--- src/rtl/branch_update_unit.sv ---
// branch_update_unit: branch-result intake, redirect/flush FSM and predictor update FIFO (BRANCH_STATS_EN adds counters)
module branch_update_unit #(
  parameter int WIDTH = 31,
  parameter int PHT_BITS = 8,
  parameter int DEPTH = 4,
  parameter int FLUSH_CYCLES = 2
) (
  input  logic                clk,
  input  logic                reset,
  input  logic                request,
  output logic                branchReady,
  input  logic                isBranch,
  input  logic                takenBranch,
  input  logic                mispredict,
  input  logic                writeBTB,
  input  logic [1:0]          nextState,
  input  logic [PHT_BITS-1:0] phtIndex,
  input  logic [WIDTH:0]      fetchPC,
  input  logic [WIDTH:0]      correctAddress,
  output logic                fetchRedirect,
  output logic [WIDTH:0]      redirectPC,
  output logic                flush,
  input  logic                tableStall,
  output logic                phtWrite,
  output logic [PHT_BITS-1:0] phtWrIndex,
  output logic [1:0]          phtWrData,
  output logic                btbWrite,
  output logic [WIDTH:0]      btbWrPC,
  output logic [WIDTH:0]      btbWrTarget,
  output logic                btbWrValid,
  output logic [PHT_BITS-1:0] ghr
`ifdef BRANCH_STATS_EN
  ,
  output logic [31:0]         branchCount,
  output logic [31:0]         mispredictCount
`endif
);
  localparam int AW = $clog2(DEPTH);
  localparam int HW = FLUSH_CYCLES > 1 ? $clog2(FLUSH_CYCLES) : 1;
  typedef enum logic [1:0] {IDLE, REDIRECT, HOLD} state_t;
  typedef struct packed {
    logic                br;
    logic                tk;
    logic                wb;
    logic [1:0]          ns;
    logic [PHT_BITS-1:0] idx;
    logic [WIDTH:0]      pc;
    logic [WIDTH:0]      tgt;
  } entry_t;
  state_t state, state_nx;
  logic [HW-1:0] hold_cnt, hold_nx;
  entry_t mem [DEPTH];
  entry_t head;
  logic [AW-1:0] wp, rp;
  logic [AW:0] count;
  logic accept, enq, deq;
  assign head = mem[rp];
  assign branchReady = (state == IDLE) && (count != (AW+1)'(DEPTH));
  assign accept = request && branchReady;
  assign enq = accept && (isBranch || writeBTB);
  assign deq = (count != '0) && !tableStall;
  assign fetchRedirect = state == REDIRECT;
  assign flush = state == REDIRECT;
  always_comb begin
    state_nx = state;
    hold_nx = hold_cnt;
    case (state)
      IDLE: state_nx = accept && mispredict ? REDIRECT : IDLE;
      REDIRECT: begin
        state_nx = HOLD;
        hold_nx = HW'(FLUSH_CYCLES - 1);
      end
      HOLD: begin
        state_nx = hold_cnt == '0 ? IDLE : HOLD;
        hold_nx = hold_cnt - 1'b1;
      end
      default: state_nx = IDLE;
    endcase
  end
  always_ff @(posedge clk)
    if (enq) mem[wp] <= {isBranch, takenBranch, writeBTB, nextState, phtIndex, fetchPC, correctAddress};
  always_ff @(posedge clk) begin
    if (reset) begin
      state <= IDLE;
      hold_cnt <= '0;
      wp <= '0;
      rp <= '0;
      count <= '0;
      ghr <= '0;
      redirectPC <= '0;
      phtWrite <= 1'b0;
      phtWrIndex <= '0;
      phtWrData <= '0;
      btbWrite <= 1'b0;
      btbWrPC <= '0;
      btbWrTarget <= '0;
      btbWrValid <= 1'b0;
    end else begin
      state <= state_nx;
      hold_cnt <= hold_nx;
      if (accept && mispredict) redirectPC <= correctAddress;
      if (enq) wp <= wp + 1'b1;
      if (deq) rp <= rp + 1'b1;
      count <= count + (AW+1)'(enq) - (AW+1)'(deq);
      phtWrite <= deq && head.br;
      btbWrite <= deq && head.wb;
      if (deq) begin
        phtWrIndex <= head.idx;
        phtWrData <= head.ns;
        btbWrPC <= head.pc;
        btbWrTarget <= head.tgt;
        btbWrValid <= head.tk;
        if (head.br) ghr <= {ghr[PHT_BITS-2:0], head.tk};
      end
    end
  end
`ifdef BRANCH_STATS_EN
  always_ff @(posedge clk) begin
    if (reset) begin
      branchCount <= '0;
      mispredictCount <= '0;
    end else begin
      if (accept && isBranch) branchCount <= branchCount + 32'd1;
      if (accept && mispredict) mispredictCount <= mispredictCount + 32'd1;
    end
  end
`endif
endmodule
--- config.mk ---
export PLATFORM = asap7
export DESIGN_NAME = branch_update_unit
export DESIGN_NICKNAME = d
export VERILOG_FILES = /design/src/rtl/branch_update_unit.sv
export SDC_FILE = /design/constraint.sdc
export NUM_CORES = 1
export LEC_CHECK = 0
export BUFFER_PORTS_ARGS = -buffer_cell BUFx3_ASAP7_75t_R
export CORE_MARGIN = 2
export CORE_UTILIZATION = 50
export CORNER = BC
export CTS_CLUSTER_SIZE = 14
export DETAILED_ROUTE_END_ITERATION = 10
export GPL_TIMING_DRIVEN = 0
export MAX_ROUTING_LAYER = M5
export PLACE_DENSITY = 0.74
export SLEW_MARGIN = 20
export SYNTH_ARGS = -nofsm -noshare
export SYNTH_HDL_FRONTEND = slang
export SYNTH_SLANG_ARGS = --single-unit
--- constraint.sdc ---
# times in ps, capacitances in fF
create_clock -name clk -period 225 [get_ports clk]
set_input_delay 45 -clock clk [delete_from_list [all_inputs] [get_ports clk]]
set_output_delay 45 -clock clk [all_outputs]
set_load 2 [all_outputs]
Yosys cells after proc, flatten, opt, wreduce, memory -nomap -nowiden --
Memories as Yosys holds them, arrays and structs flattened. A register that Yosys moved wholly into a read port is not among the register bits. Index checks and enable logic that the tools add are counted.
Storage, ports and cells: memory bits (writable) 308, bits in latches 0, memories 1, input bits 82, memory bits (read-only) 0, output and inout port bits 120, logic and storage cells 44, bits in registers 127
Operators by class: eq/ne operators 3, muxes and demuxes 8, $add $sub $neg 5, divide/modulo/power cells 0, bitwise gates (word level) 0, shift operators 0, multiply operators 0, $lt $le $gt $ge 0, reductions and logical operators 13
Memories:
- mem | depth 4, bits a word 77, rd ports 1, clocked after memory_dff 1, wr ports 1, line 52 | entry_t mem [DEPTH];
Operators by type and width (count):
- $logic_and A1 B1 Y1 | 7
- $mux W2 | 3
- $pmux W2 S3 | 1
- $add A2 B1 Y2 const B | 2
- $add A3 B1 Y3 | 1
- $mux W1 | 3
- $ne A3 B3 Y1 const B | 1
- $reduce_bool A3 Y1 | 1
- $sub A3 B1 Y3 | 1
- $eq A2 B1 Y1 const B | 1
- $eq A2 B2 Y1 const B | 1
- $logic_not A2 Y1 | 1
- $pmux W1 S2 | 1
- $reduce_and A2 Y1 | 1
- $reduce_bool A2 Y1 | 1
- $logic_not A1 Y1 | 1
- $logic_or A1 B1 Y1 | 1
- $sub A1 B1 Y1 const B | 1

Logic depth before layout (Yosys ltp) --
Gate-level depths: netlist of run 1.
depth in word-level cells 6, gate-level depth with buffers 10, gate-level depth less buffers 8

Least setup slack after synthesis of run 1 --
Ideal clock, no wire load.
path type register to register, from register count[0], to register count[2], required time 210.0 ps, path buffers 2, arrival time 240.1 ps, slack -30.1 ps, period minus slack after synthesis 255.1 ps, setup time 15.0 ps, cell stages (with the launch flop) 11, cells stage by stage DFFHQNx1 AND2x2 AO21x1 BUFx2 BUFx3 OA22x2 OR2x2 FAx1 XOR2x2 XNOR2x2 AND2x2
On the way: word-level cells in the longest chain between the ends 6, elaborated cells between the ends (all ways) 8, those cells by class add/sub: 2; eq/ne: 1; reduce/logical: 5
Ends and longest elaborated chain:
- start, declared | line 55 | logic [AW:0] count;
- start signal, assigned | line 104 | count <= count + (AW+1)'(enq) - (AW+1)'(deq);
- $ne A3 B3 Y1 | line 58 | assign branchReady = (state == IDLE) && (count != (AW+1)'(DEPTH));
- $logic_and A1 B1 Y1 | line 58
- $logic_and A1 B1 Y1 | line 59 | assign accept = request && branchReady;
- $logic_and A1 B1 Y1 | line 60 | assign enq = accept && (isBranch || writeBTB);
- $add A3 B1 Y3 | line 104
- $sub A3 B1 Y3 (*) | line 104
Every way passes the cells marked *; elsewhere a longest branch is shown, timed or not. A chain may end at the register's enable or synchronous reset.

Worst setup path after layout of run 1 --
from register count[1], to register count[2]
The elaborated chain is that of the path after synthesis.

==> results.json, run 1 <==
{
  "cp_max_fo": 4,
  "internal-power_mw": 9.78,
  "cp.required_ps": 288,
  "drt-initial-drc-count": 563,
  "timing.slew.headroom_pct": 82.7,
  "p_seq_share_pct": 41.7,
  "setup_ws_ps": -3.21,
  "synth_area_leaders": "DFFHQNx1 (47%), OA211x2 (12%), NAND2x1 (8.1%), AO21x1 (7.6%), OA21x2 (5.4%)",
  "drive_gt1_share_pct": 41.1,
  "netlist_area_um2": 274,
  "startpoint_type": "flop",
  "yosys.area.top_type": "DFFHQNx1",
  "num_rows": 86,
  "status": "finished with violations",
  "place.detailed.hpwl_um": 4890,
  "ys_warn_count": 1,
  "peakVddDrop_v": 0.00985,
  "setup_viol": 1,
  "pin_count": 202,
  "core_area_um2": 542,
  "synthAdderAreaFrac_pct": 0.0745,
  "wl_per_cell_um": 2.63,
  "grt_usage_pct": 13.9,
  "routabilityCongestion": 0.656,
  "initial_utilization_pct": 50.6,
  "p_sw_mw": 4.19,
  "portBuffers": 199,
  "leakage_nw": 214,
  "wirelength_um": 6980,
  "clk_latency_ps": 70,
  "diodes": 0,
  "power_frac_clock_pct": 18.5,
  "post-place-ws_ps": -36.1,
  "worst_slew_pin_slew_ps": 55.4,
  "fmax_mhz": 4380,
  "synth_nets": 2191,
  "root_buffer": "BUFx8",
  "ys_ff_latch": 437,
  "max-cap-violations": 0,
  "grt_pass1_vias": 18500,
  "cts_sinks": 437,
  "violations": "negative setup slack",
  "finalMaxSlewViolations": 0,
  "clk_path_buf_depth": 3,
  "synthToLayoutAreaGrowth_pct": 16.9,
  "cellPowerDensity_nw_per_um2": 43600,
  "worstPathArrival_ps": 291,
  "first_pass_iters": 6,
  "synthSimpleGateAreaFrac_pct": 16.6,
  "ant_nets": 0,
  "grt_pass1_wl_um": 10400,
  "hold_viol_final": 0,
  "hold_class": "primary input to flop",
  "synth_comb_area_leader": "compound AO/OA/AOI/OAI gates",
  "fill_cells": 2745,
  "layout.nets": 2567,
  "synth_compound_area_share_pct": 26.1,
  "cts_tree": "done",
  "vias": 20600,
  "cts_max_level": 2,
  "grt_max_degree": 15,
  "rsz0062_at_grt": "true",
  "fin_util_pct": 59.1,
  "pwr-share-comb_pct": 39.7,
  "die_y_um": 27.4,
  "fin_crit_ps": 228,
  "die_area_um2": 751,
  "fp.dieW_um": 27.4,
  "post-synth-top-area-fraction_pct": 46.5,
  "synthesis.instances": 2108,
  "period_share_pct": 101,
  "path_class": "flop to flop",
  "synth_area_per_cell_um2": 0.130,
  "setup.worst_path.end_class": "flop",
  "synth_cell_types": 28,
  "cts_buffers": 37,
  "grt.overflow.total": 0,
  "path_clk_slew_ps": 11,
  "drc_errors": 0,
  "p_sw_share_pct": 30.0,
  "skew_ps": 6.32,
  "synthXorXnorAreaFrac_pct": 0.234,
  "avgViaCountPerCell": 7.76,
  "ys_seq_area_share_pct": 46.5
}
## layout make-up
class                           instances  area [µm²]  area share [%]
Timing Repair Buffer                  337        28.2            8.80
Sequential cell                       437         127            39.8
Clock buffer                           39        11.8            3.68
Inverter                              282        12.4            3.86
Tap cell                              172        5.02            1.57
Multi-Input combinational cell       1212         118            36.8
Buffer                                177        17.3            5.39
Clock inverter                          2       0.467           0.146
## layout by cell type, fill, tap and decap left out, drive strengths merged
cell     synthesis  routed
AND2            12      12
AND3           101     101
AO21           257     257
AO32             1       1
AOI21            8       8
BUF            177     553
CKINVDC          0       1
DFFHQN         437     437
FA               1       1
INV            282     283
NAND2          256     256
NOR2            66      66
OA21           146     146
OA211          273     273
OA22             2       2
OAI21            5       5
OR2              3       3
OR3             76      76
OR4              1       1
XNOR2            2       2
XOR2             2       2
## critical path, cell delays in order (launching register included)
cell	delay (ps)
DFFHQNx1	38
AND2x2	19
AO21x1	16
BUFx6f	15
BUFx12f	13
OA22x2	18
OR2x2	20
FAx1	19
XOR2x2	29
XNOR2x2	20
AND2x2	14
## cells in the mapped netlist
cell and instances:
OA21x2 146, AO21x1 238, OA22x2 2, AO32x1 1, BUFx12f 11, AND3x4 1, AO21x2 19, OR2x2 3
INVx1 282, FAx1 1, NOR2x1 66, AND2x2 10, AND3x1 100, BUFx6f 11, OAI21x1 5, AOI21x1 8
NAND2x1 253, NAND2x2 3, OR4x1 1, DFFHQNx1 437, AND2x4 2, XNOR2x2 2, OA211x2 273, BUFx3 40
BUFx4f 2, XOR2x2 2, OR3x1 76, BUFx2 113
## final timing paths
check         startpoint          to  slack, ps  cells past startpoint
max             count[1]    count[2]         -3                     10
min          fetchPC[30]  mem[0][62]          3                      3
max reg2reg     count[1]    count[2]         -3                     10
min reg2reg   mem[0][74]  mem[0][74]         38                      1
## timing repair
action | in CTS | in global routing
endpoints found under the setup margin | 25 | 146
resized for setup | 10 | 19
setup buffers | 13 | 6
hold buffers | 103 | 10
gates cloned | 0 | 6
pin swaps | 8 | 9
endpoints found under the hold margin | 340 | 12
## flip-flops by register name (all words and copies together), names as in the netlist, named ones only
register	flops
btbWrPC	32
btbWrTarget	32
btbWrValid	1
btbWrite	1
count	3
ghr	8
hold_cnt	1
mem	308
phtWrData	2
phtWrIndex	8
phtWrite	1
redirectPC	32
rp	2
state	2
wp	2
## power groups by stage
| stage | Sequential [mW] | Clock [mW] | Combinational (mW) |
|---|---|---|---|
| floorplan | 5.86 | 0 | 4.40 |
| global placement | 5.90 | 0 | 5.29 |
| detailed placement | 5.91 | 0 | 5.34 |
| CTS | 5.83 | 2.60 | 5.48 |
| global route | 5.88 | 2.69 | 5.77 |
| finish | 5.83 | 2.59 | 5.55 |
## routing by layer
layer	track usage (%)	vias up	routed length, µm
M1	-	7763	-
M7	-	-	0
M4	2.72	200	766
M6	-	0	0
M3	21.3	1340	3300
M5	2.76	0	243
M2	25.2	11300	2670
## metrics by stage
| stage | setup TNS [ps] | std cells | total power, mW | hold slack, ps | cell area [µm²] |
|---|---|---|---|---|---|
| floorplan | -20.4 | 2108 | 10.3 | 35.3 | 274 |
| detailed placement | -152 | 2479 | 11.3 | 37.3 | 296 |
| global route | -29.6 | 2658 | 14.3 | 0.253 | 320 |
| CTS | -5.60 | 2636 | 13.9 | 0.0429 | 318 |
| finish | -3.21 | 2658 | 14.0 | 3.11 | 320 |
| global placement | -83.5 | 2479 | 11.2 | 37.3 | 296 |
## logic make-up after synthesis
family | Yosys count
XOR/XNOR | 4
adder cells (fa/ha/maj) | 1
AND/OR/NAND/NOR | 515
AO/OA/AOI/OAI | 692
buffers and inverters | 459
flip-flops | 437
No activity file was read; power rests on OpenSTA's default activity.
==> inputs of run 2 (changes only) <==
--- a/config.mk
+++ b/config.mk
@@ -14,6 +14,7 @@
 export GPL_TIMING_DRIVEN = 0
 export MAX_ROUTING_LAYER = M5
 export PLACE_DENSITY = 0.74
+export SKIP_LAST_GASP = 1
 export SLEW_MARGIN = 20
 export SYNTH_ARGS = -nofsm -noshare
 export SYNTH_HDL_FRONTEND = slang
==> results.json, run 2 (synthesis results as in run 1) <==
{
  "pin_count": 202,
  "hold_ws_ps": 3.45,
  "rsz0062_at_grt": "true",
  "period_share_pct": 102,
  "timing.slew.headroom_pct": 82.7,
  "wl_m2_um": 2670,
  "layout.nets": 2567,
  "cp.required_ps": 284,
  "setup_viol": 7,
  "regArea_um2": 127,
  "die_y_um": 27.4,
  "first_pass_iters": 6,
  "initial_utilization_pct": 50.6,
  "drt-initial-drc-count": 558,
  "cts_sinks": 437,
  "power_mw": 14.0,
  "fin_crit_ps": 228,
  "worst_slew_pin_slew_ps": 55.3,
  "path_clk_slew_ps": 11,
  "finalMaxSlewViolations": 0,
  "mostFrequentLayoutCells": "DFFHQNx1 (436), INVx1 (280), OA211x2 (273)",
  "hold_class": "primary input to flop",
  "worstPathArrival_ps": 287,
  "ant_nets": 0,
  "fp.dieW_um": 27.4,
  "vias": 20600,
  "violations": "negative setup slack",
  "core_area_um2": 542,
  "avgViaCountPerCell": 7.75,
  "post-place-ws_ps": -36.1,
  "fin_util_pct": 59.1,
  "grt_max_degree": 15,
  "max-cap-violations": 0,
  "cp_max_fo": 12,
  "setup_tns_ps": -15.5,
  "hold_viol_final": 0,
  "portBuffers": 199,
  "cellPowerDensity_nw_per_um2": 43600,
  "instances_no_fill": 2658,
  "postLayoutCellArea_um2": 320,
  "cts_tree": "done",
  "dr_wl_m3_um": 3310,
  "leakage_nw": 214,
  "largest_register_ffs": 308,
  "num_rows": 86,
  "grt_pass1_wl_um": 10400,
  "drc_errors": 0,
  "place_area_um2": 296,
  "diodes": 0,
  "layout_commonest_cell": "DFFHQNx1",
  "cts_max_level": 2,
  "wirelength_um": 6980,
  "grt_pass1_vias": 18500,
  "grt.overflow.total": 0,
  "peakVddDrop_v": 0.00988,
  "drive_gt1_share_pct": 41.1,
  "root_buffer": "BUFx8",
  "cts_buffers": 37,
  "wl_m4_um": 764,
  "startpoint_type": "flop",
  "fill_cells": 2743,
  "fmax_mhz": 4380,
  "multi_input_area_um2": 118,
  "path_class": "flop to flop",
  "wl_per_cell_um": 2.63,
  "top_register": "mem",
  "die_area_um2": 751,
  "place.detailed.hpwl_um": 4890,
  "clk_latency_ps": 71,
  "setup_ws_ps": -3.39,
  "routabilityCongestion": 0.656,
  "synthToLayoutAreaGrowth_pct": 16.9,
  "skew_ps": 7.28,
  "grt_usage_pct": 13.9,
  "clk_path_buf_depth": 3,
  "status": "finished with violations",
  "setup.worst_path.end_class": "flop",
  "dp_cells": 2479
}
run 2: report_power, final:
| group | switching, mW | internal (mW) | leakage [nW] |
|---|---|---|---|
| logic | 2.40 | 3.15 | 133 |
| clock network | 1.11 | 1.48 | 12.1 |
| registers | 0.676 | 5.15 | 68.6 |
| total | 4.19 | 9.78 | 214 |
run 2: final cells by class:
| type | count | area share, % |
|---|---|---|
| plain buffers | 177 | 5.38 |
| clock buffers | 39 | 3.68 |
| clock inverters | 2 | 0.146 |
| inverters | 282 | 3.86 |
| multi-input cells | 1212 | 36.8 |
| flip-flops and latches | 437 | 39.8 |
| well taps | 172 | 1.57 |
| repair buffers | 337 | 8.80 |
run 2: path summary, 6_finish.rpt:
check | startpoint | to | slack (ps) | cells after the start
setup / recovery | state[0] | mem[1][56] | -3 | 9
hold reg to reg | mem[0][74] | mem[0][74] | 38 | 1
setup reg to reg | state[0] | mem[1][56] | -3 | 9
hold / removal | fetchPC[30] | mem[0][62] | 3 | 3
run 2: worst max-delay path, stage by stage (launching register included):
cell and delay, ps:
DFFHQNx1 38, BUFx3 18, AND3x4 21, OA211x2 29
BUFx6f 16, AND2x4 18, BUFx12f 16, BUFx4 29
NOR2x1 9, AO21x1 12
run 2: timing repair:
item,in CTS,in global routing
gates resized for setup,10,17
pin swaps,8,9
endpoints found under the hold margin,340,12
gates cloned,0,6
setup endpoints to repair,25,146
setup buffers,13,6
hold buffers,103,10
run 2: per-layer routing:
layer / track usage (%) / share of wire [%]
M7: - / 0
M5: 2.76 / 3.5
M6: - / 0
M2: 25.2 / 38
M3: 21.3 / 47
M4: 2.72 / 11
